## src/rtl/clk_disp_pkg.sv

```systemverilog
// rtl/clk_disp_pkg.sv - shared constants and types for the 6-digit scanned clock display
// Contents:
//   NUM_DIGITS          number of multiplexed digit slots
//   SEG_0..SEG_9        active-low {g,f,e,d,c,b,a} codes for decimal digits
//   SEG_DASH, SEG_BLANK codes for an invalid nibble and for a dark digit
//   slot_t, SLOT_*      digit-slot index type and slot names
package clk_disp_pkg;

  localparam int NUM_DIGITS = 6;

  localparam logic [6:0] SEG_0     = 7'h40;
  localparam logic [6:0] SEG_1     = 7'h79;
  localparam logic [6:0] SEG_2     = 7'h24;
  localparam logic [6:0] SEG_3     = 7'h30;
  localparam logic [6:0] SEG_4     = 7'h19;
  localparam logic [6:0] SEG_5     = 7'h12;
  localparam logic [6:0] SEG_6     = 7'h02;
  localparam logic [6:0] SEG_7     = 7'h78;
  localparam logic [6:0] SEG_8     = 7'h00;
  localparam logic [6:0] SEG_9     = 7'h10;
  localparam logic [6:0] SEG_DASH  = 7'h3F;
  localparam logic [6:0] SEG_BLANK = 7'h7F;

  typedef logic [2:0] slot_t;

  localparam slot_t SLOT_SEC_U = 3'd0;
  localparam slot_t SLOT_SEC_T = 3'd1;
  localparam slot_t SLOT_MIN_U = 3'd2;
  localparam slot_t SLOT_MIN_T = 3'd3;
  localparam slot_t SLOT_HR_U  = 3'd4;
  localparam slot_t SLOT_HR_T  = 3'd5;

endpackage

```

## src/rtl/bcd_to_seg7.sv

```systemverilog
// rtl/bcd_to_seg7.sv - combinational BCD nibble to active-low 7-segment decoder
// Ports:
//   nibble  in  4  BCD digit; values above 9 decode to a dash
//   seg     out 7  active-low {g,f,e,d,c,b,a}
module bcd_to_seg7
  import clk_disp_pkg::*;
(
  input  logic [3:0] nibble,
  output logic [6:0] seg
);

  always_comb begin
    seg = SEG_DASH;
    case (nibble)
      4'd0:    seg = SEG_0;
      4'd1:    seg = SEG_1;
      4'd2:    seg = SEG_2;
      4'd3:    seg = SEG_3;
      4'd4:    seg = SEG_4;
      4'd5:    seg = SEG_5;
      4'd6:    seg = SEG_6;
      4'd7:    seg = SEG_7;
      4'd8:    seg = SEG_8;
      4'd9:    seg = SEG_9;
      default: seg = SEG_DASH;
    endcase
  end

endmodule

```

## src/rtl/bcd_scan_display.sv

```systemverilog
// rtl/bcd_scan_display.sv - 6-digit multiplexed common-anode display driver for hh:mm:ss BCD
// Ports:
//   clk       in  1  system clock, rising edge
//   rst_n     in  1  asynchronous active-low reset
//   sec_bcd   in  8  seconds {tens, units}
//   min_bcd   in  8  minutes {tens, units}
//   hour_bcd  in  8  hours {tens, units}
//   blink_en  in  1  separator dots blink when set, steady on when clear
//   hbz_en    in  1  blank the hour-tens digit when it is zero
//   seg       out 8  active-low {dp, g, f, e, d, c, b, a}
//   an        out 6  active-low digit enables, an[i] = slot i
module bcd_scan_display
  import clk_disp_pkg::*;
#(
  parameter int REFRESH_DIV  = 50000,
  parameter int GHOST_CYC    = 8,
  parameter int BLINK_FRAMES = 64
) (
  input  logic       clk,
  input  logic       rst_n,
  input  logic [7:0] sec_bcd,
  input  logic [7:0] min_bcd,
  input  logic [7:0] hour_bcd,
  input  logic       blink_en,
  input  logic       hbz_en,
  output logic [7:0] seg,
  output logic [5:0] an
);

  localparam int PW = $clog2(REFRESH_DIV);
  localparam int BW = (BLINK_FRAMES > 1) ? $clog2(BLINK_FRAMES) : 1;

  localparam logic [PW-1:0] PRESC_LAST = PW'(REFRESH_DIV - 1);
  localparam logic [PW-1:0] GHOST_END  = PW'(GHOST_CYC);
  localparam logic [BW-1:0] BLINK_LAST = BW'(BLINK_FRAMES - 1);
  localparam slot_t         LAST_SLOT  = slot_t'(NUM_DIGITS - 1);

  logic [PW-1:0] presc;
  slot_t         idx;
  logic [BW-1:0] blink_cnt;
  logic          dot_phase;
  logic [23:0]   shadow;

  logic          slot_end;
  logic          frame_wrap;
  logic [3:0]    nibble;
  logic [6:0]    dec_seg;
  logic [6:0]    digit_seg;
  logic          dp_n;
  logic          ghost;
  logic [5:0]    an_next;
  logic [7:0]    seg_next;

  assign slot_end   = (presc == PRESC_LAST);
  assign frame_wrap = slot_end && (idx == LAST_SLOT);

  // Scan timing, frame snapshot and blink phase. The snapshot, index wrap and
  // blink update share the frame-wrap edge so slot 0 of a new frame always
  // shows the freshly captured time.
  always_ff @(posedge clk or negedge rst_n) begin
    if (!rst_n) begin
      presc     <= '0;
      idx       <= SLOT_SEC_U;
      blink_cnt <= '0;
      dot_phase <= 1'b1;
      shadow    <= '0;
    end else begin
      presc <= slot_end ? '0 : presc + 1'b1;
      if (slot_end) begin
        idx <= (idx == LAST_SLOT) ? SLOT_SEC_U : idx + 3'd1;
      end
      if (frame_wrap) begin
        shadow <= {hour_bcd, min_bcd, sec_bcd};
        if (blink_cnt == BLINK_LAST) begin
          blink_cnt <= '0;
          dot_phase <= ~dot_phase;
        end else begin
          blink_cnt <= blink_cnt + 1'b1;
        end
      end
    end
  end

  always_comb begin
    nibble = 4'h0;
    case (idx)
      SLOT_SEC_U: nibble = shadow[3:0];
      SLOT_SEC_T: nibble = shadow[7:4];
      SLOT_MIN_U: nibble = shadow[11:8];
      SLOT_MIN_T: nibble = shadow[15:12];
      SLOT_HR_U:  nibble = shadow[19:16];
      SLOT_HR_T:  nibble = shadow[23:20];
      default:    nibble = 4'h0;
    endcase
  end

  bcd_to_seg7 u_dec (
    .nibble (nibble),
    .seg    (dec_seg)
  );

  always_comb begin
    digit_seg = dec_seg;
    if (hbz_en && (idx == SLOT_HR_T) && (nibble == 4'h0)) begin
      digit_seg = SEG_BLANK;
    end
    // Dots sit after the hour-units and minute-units digits; blink_en=0
    // overrides the phase without disturbing the frame counter.
    dp_n = ~(((idx == SLOT_MIN_U) || (idx == SLOT_HR_U)) && (dot_phase || !blink_en));
    // All anodes off for the first cycles of a slot so the previous digit's
    // segments have settled before the next anode turns on.
    ghost    = (presc < GHOST_END);
    an_next  = ghost ? 6'h3F : ~(6'b000001 << idx);
    seg_next = ghost ? 8'hFF : {dp_n, digit_seg};
  end

  always_ff @(posedge clk or negedge rst_n) begin
    if (!rst_n) begin
      an  <= 6'h3F;
      seg <= 8'hFF;
    end else begin
      an  <= an_next;
      seg <= seg_next;
    end
  end

endmodule

```

## config.mk

```make
export PLATFORM = ihp-sg13g2
export DESIGN_NAME = bcd_scan_display
export DESIGN_NICKNAME = d
export VERILOG_FILES = /design/src/rtl/clk_disp_pkg.sv /design/src/rtl/bcd_to_seg7.sv /design/src/rtl/bcd_scan_display.sv
export SDC_FILE = /design/constraint.sdc
export NUM_CORES = 1
export LEC_CHECK = 0
export BUFFER_PORTS_ARGS = -buffer_cell sg13g2_buf_4
export CAP_MARGIN = 5
export CORE_MARGIN = 20
export CORE_UTILIZATION = 25
export DETAILED_ROUTE_END_ITERATION = 6
export SYNTH_ARGS = -nofsm -noshare
export SYNTH_HDL_FRONTEND = slang
export SYNTH_SLANG_ARGS = --single-unit
```

## constraint.sdc

```tcl
create_clock -name clk -period 2.4 [get_ports clk]
set_input_delay 0.72 -clock clk [delete_from_list [all_inputs] [get_ports clk]]
set_output_delay 0.72 -clock clk [all_outputs]
set_load 0.02 [all_outputs]
```

# Word level (Yosys, flattened, before mapping)
# Memory sizes are Yosys's and may differ from the RTL's.
# Cells that the tools add are included.
[word_totals] word_cells=40 mem_count=1 reg_bits=64 rom_bits=112
[memory_table] name="(name not given)" words=16 width=7 rd=1 rd_ports_with_merged_regs=0 wr=0 line="bcd_to_seg7.sv:14" source="case (nibble)"
[op_classes] n_eq_ne=7 n_addsub=3 n_shift=1 bitwise_logic=3 muxes=7 n_lt_le_gt_ge=1 reduce_logical=10
[op_table] operator="4-bit one-hot mux with 6 select lines" count=1
[op_table] operator="16-bit by 1-bit adder with 16-bit output, second input constant" count=1
[op_table] operator="16-bit equality test, second input constant" count=1
[op_table] operator="16-bit by 4-bit < comparator with 1-bit output, second input constant" count=1
[op_table] operator="16-bit 2-to-1 mux" count=1
[op_table] operator="6-bit 2-to-1 mux" count=2
[op_table] operator="8-bit 2-to-1 mux" count=1
[op_table] operator="7-bit 2-to-1 mux" count=1
[op_table] operator="6-bit by 1-bit adder with 6-bit output, second input constant" count=1
[op_table] operator="3-bit by 2-bit equality test with 1-bit output, second input constant" count=2
[op_table] operator="3-bit equality test, second input constant" count=2
[op_table] operator="6-bit equality test, second input constant" count=1
[op_table] operator="6-bit NOT" count=1
[op_table] operator="1-bit by 3-bit left shift with 6-bit output, first input constant" count=1
[op_table] operator="1-bit logical AND" count=4
[op_table] operator="4-bit logical NOT" count=1
[op_table] operator="3-bit by 1-bit adder with 3-bit output, second input constant" count=1
[op_table] operator="3-bit by 1-bit equality test with 1-bit output, second input constant" count=1
[op_table] operator="3-bit logical NOT" count=1
[op_table] operator="3-bit 2-to-1 mux" count=1
[op_table] operator="1-bit logical OR" count=2
[op_table] operator="1-bit NOT" count=2
[op_table] operator="2-bit AND reduction" count=1
[op_table] operator="1-bit logical NOT" count=1

# Longest topological paths before layout
# Gate-level depths: netlist of run 1.
[depth] word_depth=6 depth_mapped=9 mapped_depth_nobuf=6

# By module
# Synthesis of run 1 repeated with hierarchy kept, for this count alone.
[hier_totals] cells_unflattened=276 hier_area_um2=5561.0
[by_module_without_submodules] mod="bcd_scan_display" seq_area_each_um2=3135.3 area_each_um2=5366.9 instances=1 cells_each=255
[by_module_without_submodules] mod="bcd_to_seg7" seq_area_each_um2=0.0 area_each_um2=194.1 instances=1 cells_each=21

# Worst setup path before layout of run 1
# Ideal clock, no wire load.
[synth_path] path_type="register to register" from="register presc[0]" to="register shadow[22]" slack_ps=998 arrival_time_ps=1280 path_stages_with_launch=7 synth_period_minus_slack_ps=1402 setup_ps=122 t_required_ps=2278 cell_sequence="dfrbpq_1 nand4_1 nor4_2 and2_1 buf_8 buf_16 mux2_1"
[synth_via] elab_chain_len=2
[synth_lines] element="from (decl)" line="bcd_scan_display.sv:38" source="logic [PW-1:0] presc;"
[synth_lines] element="from (signal assigned)" line="bcd_scan_display.sv:68" source="presc <= slot_end ? '0 : presc + 1'b1;"
[synth_lines] element="16-bit equality test" line="bcd_scan_display.sv:54" source="assign slot_end = (presc == PRESC_LAST);"
[synth_lines] element="1-bit logical AND" line="bcd_scan_display.sv:55" source="assign frame_wrap = slot_end && (idx == LAST_SLOT);"
[synth_lines] element="to (signal assigned)" line="bcd_scan_display.sv:73" source="shadow <= {hour_bcd, min_bcd, sec_bcd};"
[synth_lines] element="to (decl)" line="bcd_scan_display.sv:42" source="logic [23:0] shadow;"
# No other way between the ends.
# A chain may end at the register's enable or synchronous reset.

# Worst setup path in the final report of run 1
[layout_path] from="register idx[2]" to="register seg[1]"
[layout_via] elab_chain_len=6 elab_cells_between_ends=13
[layout_lines] element="from (decl)" line="bcd_scan_display.sv:39" source="slot_t idx;"
[layout_lines] element="from (signal assigned)" line="bcd_scan_display.sv:70" source="idx <= (idx == LAST_SLOT) ? SLOT_SEC_U : idx + 3'd1;"
[layout_lines] element="branches (longest 4 deep; another with memory read 16 x 7 bit)"
[layout_lines] element="7-bit 2-to-1 mux *" line="bcd_scan_display.sv:104" source="if (hbz_en && (idx == SLOT_HR_T) && (nibble == 4'h0)) begin"
[layout_lines] element="8-bit 2-to-1 mux *" line="bcd_scan_display.sv:114" source="seg_next = ghost ? 8'hFF : {dp_n, digit_seg};"
[layout_lines] element="to (signal assigned)" line="bcd_scan_display.sv:123" source="seg <= seg_next;"
[layout_lines] element="to (decl)" line="bcd_scan_display.sv:26" source="output logic [7:0] seg,"
# Mark *: on every way between the ends.

==> results of run 1 <==
path summary, 6_finish.rpt:
kind | endpoint | slack [ns]
setup / recovery | seg[1]$_DFF_PN1_ | 0.64
hold / removal | blink_cnt[2]$_DFFE_PN0P_ | 0.28
setup reg to reg | seg[1]$_DFF_PN1_ | 0.64
hold reg to reg | blink_cnt[2]$_DFFE_PN0P_ | 0.28
max in group asynchronous | an[2]$_DFF_PN1_ | 1.26
min in group asynchronous | presc[2]$_DFF_PN0_ | 0.62
stage by stage:
stage,std cells,hold slack [ns],power [mW]
finish,336,0.282,2.81
floorplan,267,0.260,1.43
detailed placement,319,0.277,1.47
global placement,319,0.271,1.47
CTS,336,0.284,2.83
global route,336,0.293,2.87
area by class of cell:
class / instances / share of cell area, %
Multi-Input combinational cell: 169 / 29.4
Clock buffer: 17 / 11.1
Inverter: 21 / 1.69
Sequential cell: 64 / 46.4
Timing Repair Buffer: 65 / 11.4
cell families (layout without fill, tap and decap cells):
kind of cell	after synthesis	after routing	synth area share [%]
AND/OR/NAND/NOR	88	88	14.4
XOR/XNOR	22	22	5.88
AO/OA/AOI/OAI	26	26	5.15
buffers and inverters	34	103	5.62
flip-flops	64	64	57.8
multiplexers	33	33	11.2
worst reg2reg max path, delay by kind of cell, from the launching register on:
kind / cells / stage delay (ns)
muxes: 1 / 0.20
AOI/OAI and AO/OA: 2 / 0.63
and+or+nand+nor: 2 / 0.38
buffers and inverters: 1 / 0.20
DFF: 1 / 0.24
power by group:
part / internal [mW] / switching (mW)
clock: 0.994 / 0.350
sequential: 1.42 / 0
combinational: 0.0229 / 0.0178
total: 2.44 / 0.368
synthesized netlist by cell type, drive strengths merged:
library cell,instances
xnor2,12
nor4,4
or2,2
a221oi,6
or4,1
xor2,10
o21ai,7
nor2b,5
nor3,6
and2,5
buf,13
dfrbpq,64
nand4,5
inv,21
mux2,33
a21oi,9
a21o,2
nand2,20
nand3b,2
nand2b,11
a22oi,2
and3,2
nand3,9
nor2,16
state kept, by name, indices dropped and copies added (netlist names):
register and flops:
seg 8, blink_cnt 6, dot_phase 1, an 6
idx 3, presc 16, shadow 24
layer usage:
metal   GRT usage (%)  up-vias
Metal5              0        -
Metal4              0        0
Metal3           6.08       40
Metal2           8.59      859
Metal1              -     1088
==> results.toml, run 1 <==
[outcome]
outcome = "finished, violations left"
violations = "max-fanout violations"

[floorplan]
core_area_um2 = 21100
start_util_pct = 25.7
nWellTaps = 0
io_pins = 42
die-area_um2 = 35100
rows = 38
die_h_um = 187
die_width_um = 187

[setup_path]
reg2reg_from = "idx[2]$_DFFE_PN0P_"
critPathMaxFanout = 8
path_buf_inv = 1
worst_r2r_path_depth = 6
critPathKind = "flip-flop to flip-flop"
worst-path-stages = 6
slowest_stage = "a221oi_1"
critPathCaptureType = "flip-flop"
cp_slowest_stage_delay_ns = 0.46
cp-startpoint = "idx[2]$_DFFE_PN0P_"
critPathLaunchType = "flip-flop"
cpMostUsedCell = "a221oi_1"
arrival_ns = 1.94
crit_chain = "buf_1 -> mux2_1 -> a221oi_1 -> nand2_1 -> a221oi_1 -> and2_1"
cp_top_family = "compound AO/OA/AOI/OAI gates"
required_ns = 2.58

[logic_synthesis]
synthesis.nets = 295
ys_warn_count = 1
synth.avg_cell_area_um2 = 20.3
ys_ff_latch = 64
yosysUniqueCellTypes = 29
netlist_area_um2 = 5430
yosysSeqAreaShare_pct = 57.8
syn_inst = 267
synth_top_cell_by_area = "dfrbpq_1"
synth.area.top_cells = "dfrbpq_1 (58%), mux2_1 (9.4%), xnor2_1 (3.2%)"
synth_top_area_share_pct = 57.8

[clock_tree]
h-tree-depth = 4
clkLatencyLatePin_ns = 0.29
path_clk_slew_ns = 0.03
clkSinkCount = 64
cts-buffers-inserted = 17
cts-resized-gates = 0
hold_buffers = 0
cts_setup_buffers = 0
cts_tree = "done"
root_buffer = "buf_8"
cts_max_path_buffers = 2

[timing]
skew_ns = 0.00639
min_period_ns = 1.76
rsz0062_at_grt = "false"
max_freq_ghz = 0.568
slew_headroom_pct = 71.1
hold_viol = 0
setup_ws_ns = 0.641
tightestPinTransition_ns = 0.724
setup-tns-final_ns = 0
slew_violations = 0
period_share_pct = 73.3
drv_fanout = 1
setup_violations = 0

[cells_and_area]
fin_nets = 366
final_cell_mix = "dfrbpq_1 (64), buf_4 (41), mux2_1 (28)"
num_antenna_cells = 0
final_layout_size_suffix_gt1_share_pct = 19.3
area_growth_pct = 24.5
multiInputGateArea_um2 = 1990
fin_util_pct = 32.0
seq_area_um2 = 3140
final_common_cell = "dfrbpq_1"
fin_area_um2 = 6760
fill_cells = 1377

[hold_path]
hp-start = "blink_cnt[2]$_DFFE_PN0P_"
hold_depth = 1
hp-class = "flip-flop to flip-flop"

[placement]
dp_slack_ns = 0.677
numPortBuffers = 41
dp_hpwl_um = 7060
place_area_um2 = 6010
gp_congestion = 0.503

[grt]
grt_max_degree = 17
grt_pass1_wl_um = 13900
grt_pass1_vias = 2159
grt_usage_pct = 3.60
antenna_found_initial = 0
grt-ovfl-total = 0

[pwr]
cellLeakagePower_nw = 939
irDropWorstVdd_mv = 3.20
p_per_area_nw_per_um2 = 415

[run]
maxCapViolCount = 0

[routing]
final_antenna_net_count = 0
drt-total-wl_um = 8720
dr_wl_metal4_um = 148
drcViolationCount = 0
vias = 1987
wl_metal3_um = 4020
first_iter_violations = 53
highest_layer = "Metal4"
viasPerCell = 5.91
wl_per_cell_um = 26.0
drtPass1Iterations = 4
wl_metal2_um = 4550
Power figures use the tool's default switching activity.
==> inputs of run 2 (changes only) <==
clock period = 1.6 ns   (was 2.4 ns; I/O delays follow)
==> run 2 against run 1 <==
The run still ends with max-fanout violations unresolved. Register-to-register slack got worse by 0.52 ns. Count of clock-buffer cells in the layout did not move. Clock power rose by 50%. Clock skew rose by 0.0050 ns. Non-clock buffer count rose by 11. Setup slack got worse by 0.52 ns. First-iteration DRC count rose by 3.8%. Sequential power rose by 50%. Routed wire length rose by 6.6%. Final area rose by 1.4%. Core utilization rose by 0.45 points. Power rose by 51%. Largest power group unchanged.
==> results.toml, run 2 (synthesized netlist as in run 1, its figures left out) <==
[routing]
dr_wl_metal4_um = 59
drcViolationCount = 0
wl_metal3_um = 4290
drt-total-wl_um = 9300
wl_metal2_um = 4960
vias = 2030
wl_per_cell_um = 26.8
final_antenna_net_count = 0
viasPerCell = 5.85
drtPass1Iterations = 4
first_iter_violations = 55

[clock_tree]
h-tree-depth = 4
cts_setup_buffers = 0
cts_max_path_buffers = 2
cts-buffers-inserted = 17
path_clk_slew_ns = 0.03
cts-resized-gates = 0
root_buffer = "buf_8"
clkSinkCount = 64
cts_tree = "done"
hold_buffers = 0
clkLatencyLatePin_ns = 0.29

[pwr]
clkPwrFrac_pct = 48.1
power_frac_seq_pct = 50.4
p_sw_share_pct = 13.4
p_sw_mw = 0.567
combinationalPowerShare_pct = 1.5
irDropWorstVdd_mv = 6.64
p_per_area_nw_per_um2 = 617
cellLeakagePower_nw = 936
p_int_mw = 3.66

[cells_and_area]
area_growth_pct = 26.2
fill_cells = 1366
final_common_cell = "dfrbpq_1"
fin_util_pct = 32.5
top_regs = "shadow (24), presc (16), seg (8)"
largest_register_ffs = 24
seq_area_um2 = 3140
final_layout_size_suffix_gt1_share_pct = 21.0
num_antenna_cells = 0
top_register = "shadow"
final_cell_mix = "dfrbpq_1 (64), buf_4 (41), mux2_1 (28)"
fin_nets = 377
multiInputGateArea_um2 = 1990

[setup_path]
critPathMaxFanout = 8
required_ns = 1.77
critPathLaunchType = "flip-flop"
critPathCaptureType = "flip-flop"
rrSetupSlack_ns = 0.12
critPathKind = "flip-flop to flip-flop"
arrival_ns = 1.65

[placement]
gp_congestion = 0.500
dp_hpwl_um = 7490
numPortBuffers = 41

[timing]
skew_ns = 0.0114
slew_violations = 0
period_share_pct = 92.4
setup_violations = 0
hold_ws_ns = 0.281
max_freq_ghz = 0.677
tightestPinTransition_ns = 0.381
rsz0062_at_grt = "false"
min_period_ns = 1.48
slew_headroom_pct = 84.8
hold_viol = 0
drv_fanout = 1
setup-tns-final_ns = 0

[floorplan]
die_width_um = 187
rows = 38
die_h_um = 187
nWellTaps = 0
core_area_um2 = 21100
start_util_pct = 25.7
die-area_um2 = 35100
io_pins = 42

[grt]
grt_pass1_wl_um = 14800
antenna_found_initial = 0
grt_pass1_vias = 2306
grt_usage_pct = 3.83
grt_max_degree = 17
grt-ovfl-total = 0

[outcome]
violations = "max-fanout violations"
outcome = "finished, violations left"

[hold_path]
hp-class = "flip-flop to flip-flop"

[run]
maxCapViolCount = 0
## run 2: final timing paths
kind,from,endpoint,cells past startpoint
max in group asynchronous,rst_n,shadow[16]$_DFFE_PN0P_,3
min in group asynchronous,rst_n,presc[0]$_DFF_PN0_,1
setup / recovery,idx[2]$_DFFE_PN0P_,seg[3]$_DFF_PN1_,8
setup reg to reg,idx[2]$_DFFE_PN0P_,seg[3]$_DFF_PN1_,8
hold / removal,blink_cnt[3]$_DFFE_PN0P_,blink_cnt[3]$_DFFE_PN0P_,1
hold reg to reg,blink_cnt[3]$_DFFE_PN0P_,blink_cnt[3]$_DFFE_PN0P_,1
## run 2: power by group through the flow
| stage | combinational [mW] | sequential (mW) | clock (mW) |
|---|---|---|---|
| detailed placement | 0.0663 | 2.15 | 0 |
| finish | 0.0646 | 2.13 | 2.03 |
| floorplan | 0.000267 | 2.15 | 0 |
| CTS | 0.0665 | 2.13 | 2.07 |
| global route | 0.0708 | 2.13 | 2.12 |
| global placement | 0.0651 | 2.15 | 0 |
## run 2: critical path: stages (launching register included)
cell and delay, ns:
dfrbpq_1 0.27, buf_1 0.14, nand2b_1 0.09, a21oi_1 0.07, a221oi_1 0.28, buf_1 0.20
and3_1 0.15, o21ai_1 0.08, a21oi_1 0.07
## run 2: final cells by class
type | count | share of cell area [%]
Multi-Input combinational cell | 169 | 29.0
Sequential cell | 64 | 45.8
Timing Repair Buffer | 76 | 12.6
Clock buffer | 17 | 10.9
Inverter | 21 | 1.67
## run 2: metrics by stage
step                      worst slack [ns]  cell area, µm²  std cells  power (mW)
final                                0.122            6850        347        4.23
after global routing               0.00458            6850        347        4.32
after CTS                           0.0629            6820        343        4.27
after detailed placement            0.0684            6070        326        2.21
after global placement               0.128            6070        326        2.21
after floorplan                      0.198            5430        267        2.15
## run 2: routing by layer
metal / vias to the layer above / part of all wire (%) / GRT usage (%)
Metal1: 1114 / - / -
Metal2: 904 / 53 / 9.07
Metal3: 12 / 46 / 6.51
Metal4: 0 / 0.63 / 0
Metal5: - / 0 / 0
==> inputs of run 3 (changes only) <==
SYNTH_HIERARCHICAL = 1   (was unset)
==> run 3 against run 2 <==
The flow still finishes with violations (max-fanout violations). Final area grew 2.1%. Fmax grew 0.38%. Core utilization up 0.24 points. Critical endpoint is now seg[0]$_DFF_PN1_. Sequential power hardly changed. Area after synthesis rose by 2.5%. Sequential share of layout area down 0.93 points. Combinational power increased by 0.6%. Synthesized cell count up 3.4%. Register-to-register slack about the same. Global-route usage down 0.15 points. Count of clock-buffer cells in the layout unchanged.
==> results.toml, run 3 <==
[routing]
wl_per_cell_um = 26.6
vias = 2156
drt-total-wl_um = 9280
drcViolationCount = 0
final_antenna_net_count = 0
viasPerCell = 6.18
drtPass1Iterations = 4
first_iter_violations = 64

[pwr]
cellLeakagePower_nw = 947
power_mw = 4.23
p_per_area_nw_per_um2 = 605
irDropWorstVdd_mv = 15.5

[setup_path]
critPathMaxFanout = 7
cp_slowest_stage_delay_ns = 0.25
required_ns = 1.76
critPathCaptureType = "flip-flop"
slowest_stage = "or4_1"
critPathKind = "flip-flop to flip-flop"
critPathLaunchType = "flip-flop"
crit_chain = "buf_1 -> mux2_1 -> a22oi_1 -> nor2_1 -> or4_1 -> or3_2 -> nand3_1 -> nand2b_1 -> a21oi_1"
arrival_ns = 1.63

[logic_synthesis]
synth_top_area_share_pct = 56.4
netlist_area_um2 = 5560
yosysMostFrequentCell = "dfrbpq_1"
synthesis.nets = 304
syn_inst = 276
synth_top_flop_cell = "dfrbpq_1"
yosysUniqueCellTypes = 34
synth.avg_cell_area_um2 = 20.1
synth.area.top_cells = "dfrbpq_1 (56%), mux2_1 (10%), xnor2_1 (4.7%)"
ys_ff_latch = 64
ys_warn_count = 4
yosysSeqAreaShare_pct = 56.4
synth_top_cell_by_area = "dfrbpq_1"
synth_commonest_cells = "dfrbpq_1 (64), mux2_1 (31), inv_1 (25)"

[clock_tree]
cts-buffers-inserted = 17
h-tree-depth = 4
cts_tree = "done"
cts_setup_buffers = 0
path_clk_slew_ns = 0.03
root_buffer = "buf_8"
clkLatencyLatePin_ns = 0.30
cts_max_path_buffers = 2
clkSinkCount = 64

[floorplan]
nWellTaps = 0
rows = 38
die_h_um = 189
die-area_um2 = 35800
die_width_um = 189
io_pins = 42
start_util_pct = 26.0
core_area_um2 = 21400

[outcome]
violations = "max-fanout violations"
outcome = "finished, violations left"

[placement]
gp_congestion = 0.506
dp_hpwl_um = 7310
place_area_um2 = 6240
place_inst = 332
numPortBuffers = 41

[timing]
hold_viol = 0
setup_violations = 0
period_share_pct = 92.0
slew_headroom_pct = 86.9
min_period_ns = 1.47
rsz0062_at_grt = "false"
hold_ws_ns = 0.273
slew_violations = 0
skew_ns = 0.0104
drv_fanout = 1
tightestPinTransition_ns = 0.329
setup-tns-final_ns = 0
max_freq_ghz = 0.679

[cells_and_area]
fin_nets = 379
fill_cells = 1367
area_growth_pct = 25.7
seq_area_um2 = 3140
largest_register_ffs = 24
fin_area_um2 = 6990
final_common_cell = "dfrbpq_1"
final_cell_mix = "dfrbpq_1 (64), buf_4 (41), mux2_1 (31)"
finalNonFillerCells = 349
final_layout_size_suffix_gt1_share_pct = 21.5
num_antenna_cells = 0
top_register = "shadow"
multiInputGateArea_um2 = 2100
top_regs = "shadow (24), presc (16), seg (8)"

[grt]
grt_pass1_vias = 2373
grt_usage_pct = 3.67
grt_pass1_wl_um = 14700
antenna_found_initial = 0
grt_max_degree = 17
grt-ovfl-total = 0

[hold_path]
hp-class = "flip-flop to flip-flop"

[run]
maxCapViolCount = 0
[run 3: repair_timing]
action | CTS | global route
endpoints found under the hold margin | 0 | 0
setup endpoints to repair | 0 | 4
gates resized for setup | 0 | 3
hold buffers | 0 | 0
[run 3: stage by stage]
stage	worst slack (ns)	utilization [%]
after CTS	0.0811	32.7
after detailed placement	0.0855	29.2
final	0.128	32.7
after global placement	0.162	29.2
after global routing	0.0234	32.7
after floorplan	0.156	-
[run 3: final timing paths]
path | to | slack, ns | cells past startpoint | startpoint
max | seg[0]$_DFF_PN1_ | 0.13 | 9 | idx[1]$_DFFE_PN0P_
min | blink_cnt[5]$_DFFE_PN0P_ | 0.27 | 1 | blink_cnt[5]$_DFFE_PN0P_
max reg2reg | seg[0]$_DFF_PN1_ | 0.13 | 9 | idx[1]$_DFFE_PN0P_
min reg2reg | blink_cnt[5]$_DFFE_PN0P_ | 0.27 | 1 | blink_cnt[5]$_DFFE_PN0P_
max in group asynchronous | presc[7]$_DFF_PN0_ | 0.83 | 3 | rst_n
min in group asynchronous | shadow[20]$_DFFE_PN0P_ | 0.40 | 1 | rst_n
[run 3: cells by family after synthesis]
| family | count (synthesis) | share of synthesized area, % |
|---|---|---|
| muxes | 32 | 10.8 |
| AOI/OAI and AO/OA | 25 | 4.27 |
| buffers and inverters | 38 | 5.84 |
| DFF | 64 | 56.4 |
| and+or+nand+nor | 94 | 16.7 |
| xor gates and xnor gates | 23 | 6.00 |
[run 3: layout make-up]
class	count	area share, %
Multi-Input combinational cell	174	30.0
Inverter	26	2.05
Clock buffer	17	10.7
Sequential cell	64	44.8
Timing Repair Buffer	68	12.4
[run 3: worst max-delay path, delay by kind of cell (launching register included)]
kind                   cells  cell delay [ns]
AO/OA/AOI/OAI              2             0.12
buffers and inverters      1             0.15
flip-flops                 1             0.24
multiplexers               1             0.18
AND/OR/NAND/NOR            5             0.64
[run 3: report_power, final]
group | total, mW | internal [mW] | switching, mW
Sequential | 2.13 | 2.13 | 0
Combinational | 0.0650 | 0.0374 | 0.0276
Clock | 2.03 | 1.49 | 0.538
[run 3: per-layer routing]
metal   wire length, µm  vias up  track usage [%]  part of all wire, %
Metal5                0        -                0                    0
Metal4               78        0                0                 0.84
Metal3             4840       26             6.72                   52
Metal2             4360      975             8.11                   47
Metal1                -     1155                -                    -
